### src/rtl/spart_pkg.sv
// Shared SPART definitions: bus register map, baud generator states and a
// counter-width helper reused by the tx/rx/bus blocks.
package spart_pkg;

  typedef enum logic [1:0] {
    IO_XFER   = 2'b00,
    REG_RD    = 2'b01,
    LD_DIV_LO = 2'b10,
    LD_DIV_HI = 2'b11
  } ioaddr_e;

  typedef enum logic {
    IDLE = 1'b0,
    RUN  = 1'b1
  } baud_state_e;

  // Width of a counter holding 0..n-1, never narrower than one bit.
  function automatic int unsigned cnt_width(input int unsigned n);
    return (n > 1) ? $clog2(n) : 1;
  endfunction

endpackage

### src/rtl/spart_baud_gen_if.sv
// SPART I/O bus as seen by the baud generator: the bus decode drives it,
// the generator only listens.
interface spart_baud_gen_if;
  logic       iocs;
  logic       iorw;
  logic [1:0] ioaddr;
  logic [7:0] divisor_part;

  modport master (output iocs, iorw, ioaddr, divisor_part);
  modport slave  (input  iocs, iorw, ioaddr, divisor_part);
endinterface

### src/rtl/spart_tick_div.sv
// Generic modulo-N strobe divider: registered one-cycle strobe on every N-th
// input tick, with a synchronous clear that restarts the count.
module spart_tick_div
  import spart_pkg::*;
#(
  parameter int unsigned N = 16
) (
  input  logic clk,
  input  logic rst,
  input  logic clear_i,
  input  logic tick_i,
  output logic strobe_o
);

  localparam int unsigned    CW   = cnt_width(N);
  localparam logic [CW-1:0]  LAST = CW'(N - 1);

  logic [CW-1:0] cnt_q;
  logic          strobe_q;

  // NOTE: state registers use non-blocking assignments so every flop samples
  // the pre-edge values; blocking here would chain updates within one edge.
  always_ff @(posedge clk or negedge rst) begin
    if (!rst) begin
      cnt_q    <= '0;
      strobe_q <= 1'b0;
    end else if (clear_i) begin
      cnt_q    <= '0;
      strobe_q <= 1'b0;
    end else begin
      strobe_q <= tick_i && (cnt_q == LAST);
      if (tick_i) begin
        cnt_q <= (cnt_q == LAST) ? '0 : cnt_q + CW'(1);
      end
    end
  end

  assign strobe_o = strobe_q;

endmodule

### src/rtl/spart_baud_gen.sv
// SPART baud-rate generator: programmable divisor loaded as LO/HI bytes,
// RX oversample strobe every divisor+1 clocks, TX strobe every OVERSAMPLE RX strobes.
module spart_baud_gen
  import spart_pkg::*;
#(
  parameter int unsigned DIV_W      = 16,
  parameter int unsigned OVERSAMPLE = 16,
  parameter int unsigned RESET_DIV  = 0
) (
  input  logic             clk,
  input  logic             rst,
  spart_baud_gen_if.slave  bus,
  output logic             rx_en,
  output logic             tx_en,
  output logic             running,
  output logic [DIV_W-1:0] divisor_q
);

  localparam logic [DIV_W-1:0] RESET_DIV_V = DIV_W'(RESET_DIV);

  logic [7:0]       div_lo_q;
  logic [DIV_W-1:0] period_cnt_q;
  baud_state_e      state_q;
  logic             rx_en_q;

  logic             wr;
  logic             lo_wr;
  logic             commit;
  logic             rx_tick;
  logic [DIV_W-1:0] new_div;

  assign wr      = bus.iocs & ~bus.iorw;
  assign lo_wr   = wr && (ioaddr_e'(bus.ioaddr) == LD_DIV_LO);
  assign commit  = wr && (ioaddr_e'(bus.ioaddr) == LD_DIV_HI);
  assign new_div = {bus.divisor_part[DIV_W-9:0], div_lo_q};

  // A commit in the terminal-count cycle wins: the pending tick is dropped.
  assign rx_tick = (state_q == RUN) && (period_cnt_q == '0) && !commit;

  always_ff @(posedge clk or negedge rst) begin
    if (!rst) begin
      div_lo_q     <= '0;
      divisor_q    <= RESET_DIV_V;
      period_cnt_q <= RESET_DIV_V;
      state_q      <= (RESET_DIV_V != '0) ? RUN : IDLE;
      rx_en_q      <= 1'b0;
    end else begin
      if (lo_wr) begin
        div_lo_q <= bus.divisor_part;
      end
      rx_en_q <= rx_tick;
      if (commit) begin
        divisor_q    <= new_div;
        period_cnt_q <= new_div;
        state_q      <= (new_div != '0) ? RUN : IDLE;
      end else if (state_q == RUN) begin
        period_cnt_q <= (period_cnt_q == '0) ? divisor_q
                                             : period_cnt_q - DIV_W'(1);
      end
    end
  end

  // The oversample stage restarts on every commit so TX phase follows the new rate.
  spart_tick_div #(
    .N (OVERSAMPLE)
  ) u_os_div (
    .clk      (clk),
    .rst      (rst),
    .clear_i  (commit),
    .tick_i   (rx_tick),
    .strobe_o (tx_en)
  );

  assign rx_en   = rx_en_q;
  assign running = (state_q == RUN);

endmodule

### src/flat_wrapper.sv
// flat-port wrapper written by rule: the top's interface ports become plain ports
module spart_baud_gen_flat import spart_pkg::*;
#(
  parameter int unsigned DIV_W      = 16,
  parameter int unsigned OVERSAMPLE = 16,
  parameter int unsigned RESET_DIV  = 0
)
  (clk, rst, rx_en, tx_en, running, divisor_q, bus_iocs, bus_iorw, bus_ioaddr, bus_divisor_part);
  spart_baud_gen_if bus_i ();
  input  logic clk;
  input  logic rst;
  output logic rx_en;
  output logic tx_en;
  output logic running;
  output logic [DIV_W-1:0] divisor_q;
  input wire logic [$bits(bus_i.iocs)-1:0] bus_iocs;
  input wire logic [$bits(bus_i.iorw)-1:0] bus_iorw;
  input wire logic [$bits(bus_i.ioaddr)-1:0] bus_ioaddr;
  input wire logic [$bits(bus_i.divisor_part)-1:0] bus_divisor_part;
  assign bus_i.iocs = bus_iocs;
  assign bus_i.iorw = bus_iorw;
  assign bus_i.ioaddr = bus_ioaddr;
  assign bus_i.divisor_part = bus_divisor_part;
  spart_baud_gen #(.DIV_W(DIV_W), .OVERSAMPLE(OVERSAMPLE), .RESET_DIV(RESET_DIV)) u_core (.clk(clk), .rst(rst), .bus(bus_i), .rx_en(rx_en), .tx_en(tx_en), .running(running), .divisor_q(divisor_q));
endmodule
### config.mk
export PLATFORM = ihp-sg13g2
export DESIGN_NAME = spart_baud_gen_flat
export DESIGN_NICKNAME = d
export VERILOG_FILES = /design/src/rtl/spart_pkg.sv /design/src/rtl/spart_baud_gen_if.sv /design/src/rtl/spart_tick_div.sv /design/src/rtl/spart_baud_gen.sv /design/src/flat_wrapper.sv
export SDC_FILE = /design/constraint.sdc
export NUM_CORES = 1
export LEC_CHECK = 0
export ABC_AREA = 1
export ABC_CLOCK_PERIOD_IN_PS = 2310
export BUFFER_PORTS_ARGS = -buffer_cell sg13g2_buf_4
export CORE_UTILIZATION = 45
export CTS_CLUSTER_SIZE = 4
export DETAILED_ROUTE_END_ITERATION = 12
export MAX_ROUTING_LAYER = Metal4
export PLACE_DENSITY = 0.76
export RECOVER_POWER = 25
export SYNTH_ARGS = -nofsm -noshare
export SYNTH_HDL_FRONTEND = slang
export SYNTH_SLANG_ARGS = --single-unit
### constraint.sdc
create_clock -name clk -period 2.31 [get_ports clk]
set_input_delay 0.231 -clock clk [delete_from_list [all_inputs] [get_ports clk]]
set_output_delay 0.231 -clock clk [all_outputs]
set_load 0.05 [all_outputs]
==> results.md <==
- Summing the areas of all and, or, nand and nor instances in the mapped netlist gives 19.59% of the synthesized area.
- The maximum count of clock buffers along a single path is 2.
- The number of diodes is 0.
- The run finished with clean final reports.
- Across the run, the number of max-cap violations was 0.
- Of the available clock period, the critical path in the final layout requires 87.75%.
- The worst setup path is of the flip-flop to flip-flop kind.
- Counting every net in the synthesized netlist gives ~260.
- After clock tree synthesis, the clock-pin slew on the worst setup and hold paths is 40 ps.
- The number of distinct library cell variants in the gate-level netlist after synthesis is 23.
- The total routing resource utilization after global routing is 8.633%.
- At the worst endpoint, the arrival time is 2140 ps.
- Across the routed clock network, the largest skew measured is 3.602 ps.
- Timing would allow up to 493.4 MHz.
- Sorting the synthesized cells by area gives the leading types as dfrbpq_1 56%, o21ai_1 8.4%, nand2_1 6.7%, a22oi_1 4.2%, nor2_1 4.1%.
- The switching share of power is 26.16%.
- The part of the power in registers is 63.4%.
- The overall routed net length is 7408 µm.
- The sequential area share after synthesis is a little under three fifths.
- Summing the areas of all compound-gate instances in the mapped netlist gives 14.34% of the synthesized area.
- STA classifies the critical path endpoint as a flip-flop.
- The combined area of the multi-input logic cells is 1579 µm².
- For this run, global-route usage on Metal2 was measured as 15.59%.
- The layout cell share with drive strength beyond 1 is 15.18%.
- Global routing consumed, on the Metal4 layer, 0% of the routing resources.
- Clock tree synthesis selected as its root buffer the cell buf_4.
- The initial utilization of the core area, before any placement, comes to roughly 47%.
- The count of port buffers added during placement is 32.
- The number of remaining DRC errors is 0.
- Entering global routing, the biggest net connects 9 pins.
- The path class of the lowest-slack min-delay path is primary input to flip-flop.
- Gates resized during post-CTS repair numbered 0.
- STA puts the critical path data required time at 2420 ps.
- In the routed layout, each cell is associated on average with a via count of 6.116.
- The library cell used most frequently in the layout, excluding fill and tap cells, is dfrbpq_1.
- The number of sinks on the clock net is 47.
- The number of hold-slack violations in the final timing report came to 0.
- Fill cells in the final layout number 493.
- After synthesis, the largest family of logic cells by area is simple AND/OR/NAND/NOR gates.
- After technology mapping, the gate count stands at 249.
- Of all nets on the critical path, the largest fanout is 8.
- The number of global-route vias before repair is 1909.
- The headroom to the max-slew limit is between 80% and 90%.
- For this design the total switching power over the nets is about 0.00063 W.
- The area of the mapped netlist is 4095 µm².
- The sequential cells in the finished layout cover a total of 2302 µm².
- The total clock buffers created by CTS is 9.
- The library cells used most frequently in the layout, excluding fill and tap cells, are 47 x dfrbpq_1, 40 x buf_4, 38 x nand2_1, 38 x o21ai_1, 27 x inv_1.
- The layout overhead on the synthesized area is 16.44%.
- In this run the standard cell core region covers 8622 µm².
- The number of antenna violations at the first check in global routing came to 0.
- In this run the count of I/O pins placed on the die edge is 33.
- Clock latency on the worst-skew pair, taken at its later pin, is 230 ps.
- Summing the areas of all xor and xnor instances in the mapped netlist gives 1.064% of the synthesized area.
- The number of placement rows is 24.
- The number of DRC markers after the initial detailed-route iteration is 75.
- Setup repair after global routing left no endpoint under its margin.
- The total power is between 0.002 and 0.0025 W.
- The number of hold-repair buffers added at the cts stage is 0.
- The global routing stage identified its most utilized layer as Metal2.
- The global-route wire length before repair is around 12000 µm.
- The leftover overflow at the end of global routing is 0.
- The global placement routability congestion is approximately 0.64.
- The cell accounting for the most synthesized area is dfrbpq_1.
- The portion of synthesized area spent on multiplexers is under 10%.
- The HPWL after detailed placement is about 5800 µm.
- For this run, the number of Yosys warnings is 1.
- The count of nets left with antenna violations once routing finished came out at 0.
- The die is between 100 and 150 µm tall.
- The max-fanout violation count is 0.
- The final setup violation count is 0.
- The pre-antenna-repair detailed-routing pass consisted of 5 iterations.
- The floorplan die width is 130.4 µm.
- After synthesis the netlist holds a flip-flop and latch count of 47.
- The kind of start point of the critical path is a flip-flop.
- Averaged over all synthesized cells, the footprint is between 15 and 20 µm².
- Per report_power, the clock group accounts for 12.9% of the total.
- The top cell type's share of synthesized area is 56.23%.
- The final critical path time including I/O delays and setup is about 2000 ps.
- The H-tree was split into 3 levels.
- The relative contribution of combinational cells to total power is between 20% and 30%.
- At the pin with the least slew margin, the transition time is 263.0 ps.
- The internal power summed over all cells is 0.001771 W.
- The number of setup buffers added after CTS is 0.
- The count of final max-slew check failures is 0.
- Power spread over the standard cell area amounts to ~500 nW/µm².
- Summed over all cells, the static leakage comes to 264.9 nW.
- The global-route track usage on Metal3 is roughly 10%.
- Across the VDD grid, the largest voltage drop is 3274 µV.
- The flow inserted 0 tap cells.
- Detailed routing inserted a total of 1853 vias.
- The die covers 17000 µm².
- The final sum of negative setup slack is 0 ps.
- The average wire length per cell after detail routing is 24.45 µm.
- After the last flow step, the layout net total stands at ~320.
- TritonCTS built the clock tree.
==> through the flow <==
step           cells  area [µm²]  hold WS [ps]  setup slack [ps]  util [%]
6_report         303        4768         196.6             283.1     55.30
5_1_grt          303        4768         180.6             37.11     55.30
4_1_cts          303        4776         168.1             279.1     55.39
3_5_place_dp     293        4639         286.4             289.6     53.81
3_3_place_gp     293        4639         282.2             379.8     53.81
2_1_floorplan    249        4095         270.1             644.4         -
==> worst max-delay path, stage by stage, from the launching register on <==
cell	delay, ps
dfrbpq_1	210
nor2_2	90
nand4_1	210
nor3_2	170
nand4_1	240
nor3_2	200
nand4_1	280
inv_2	60
nand2_2	120
buf_1	170
nor2_1	90
o21ai_1	70
==> flip-flops by register name (all words and copies together), names as in the netlist <==
name	cells
u_core.div_lo_q	8
u_core.divisor_q	16
u_core.period_cnt_q	16
u_core.running	1
u_core.rx_en	1
u_core.u_os_div.cnt_q	4
u_core.u_os_div.strobe_o	1
==> metal layers <==
metal | vias up | wire length (µm)
Metal2 | 825 | 3808
Metal4 | 0 | 170
Metal5 | - | 0
Metal3 | 28 | 3430
Metal1 | 1000 | -
==> cells in the mapped netlist (all sizes together) <==
cell and count:
a21o 4, inv 27, and2 2, mux2 8
nand4 5, dfrbpq 47, a22oi 16, buf 8
nor2 24, nor3 4, nor2b 2, nand2 39
nor4 4, xnor2 3, nand3 11, a21oi 2
nand2b 5, o21ai 38
==> worst paths after layout <==
kind	depth (start not counted)	slack [ps]	endpoint	from
hold / removal	3	200	u_core.div_lo_q[7]	bus_divisor_part[7]
setup reg to reg	11	280	u_core.period_cnt_q[13]	u_core.period_cnt_q[0]
hold reg to reg	2	300	u_core.u_os_div.cnt_q[2]	u_core.u_os_div.cnt_q[2]
max in group asynchronous	4	1370	u_core.divisor_q[6]	rst
min in group asynchronous	1	210	u_core.divisor_q[10]	rst
setup / recovery	11	280	u_core.period_cnt_q[13]	u_core.period_cnt_q[0]
==> power groups by stage <==
stage | Clock [W] | Combinational [W] | Sequential (W)
after floorplan | 0 | 0.000275 | 0.00162
after global placement | 0 | 0.000551 | 0.00153
after detailed placement | 0 | 0.000566 | 0.00154
after CTS | 0.000320 | 0.000570 | 0.00152
after global routing | 0.000352 | 0.000619 | 0.00154
final | 0.000310 | 0.000568 | 0.00152
==> kinds of logic after synthesis <==
group | after synthesis
xor gates and xnor gates | 3
buffers and inverters | 35
muxes | 8
DFF | 47
AOI/OAI and AO/OA | 60
and+or+nand+nor | 96
==> layout make-up <==
class                   instances  share of cell area (%)
flip-flops and latches         47                   48.29
inverters                      27                   3.120
repair buffers                 52                   12.63
clock inverters                 1                  0.1142
multi-input cells             167                   33.11
clock buffers                   9                   2.740
(Power assumes the default switching activity.)
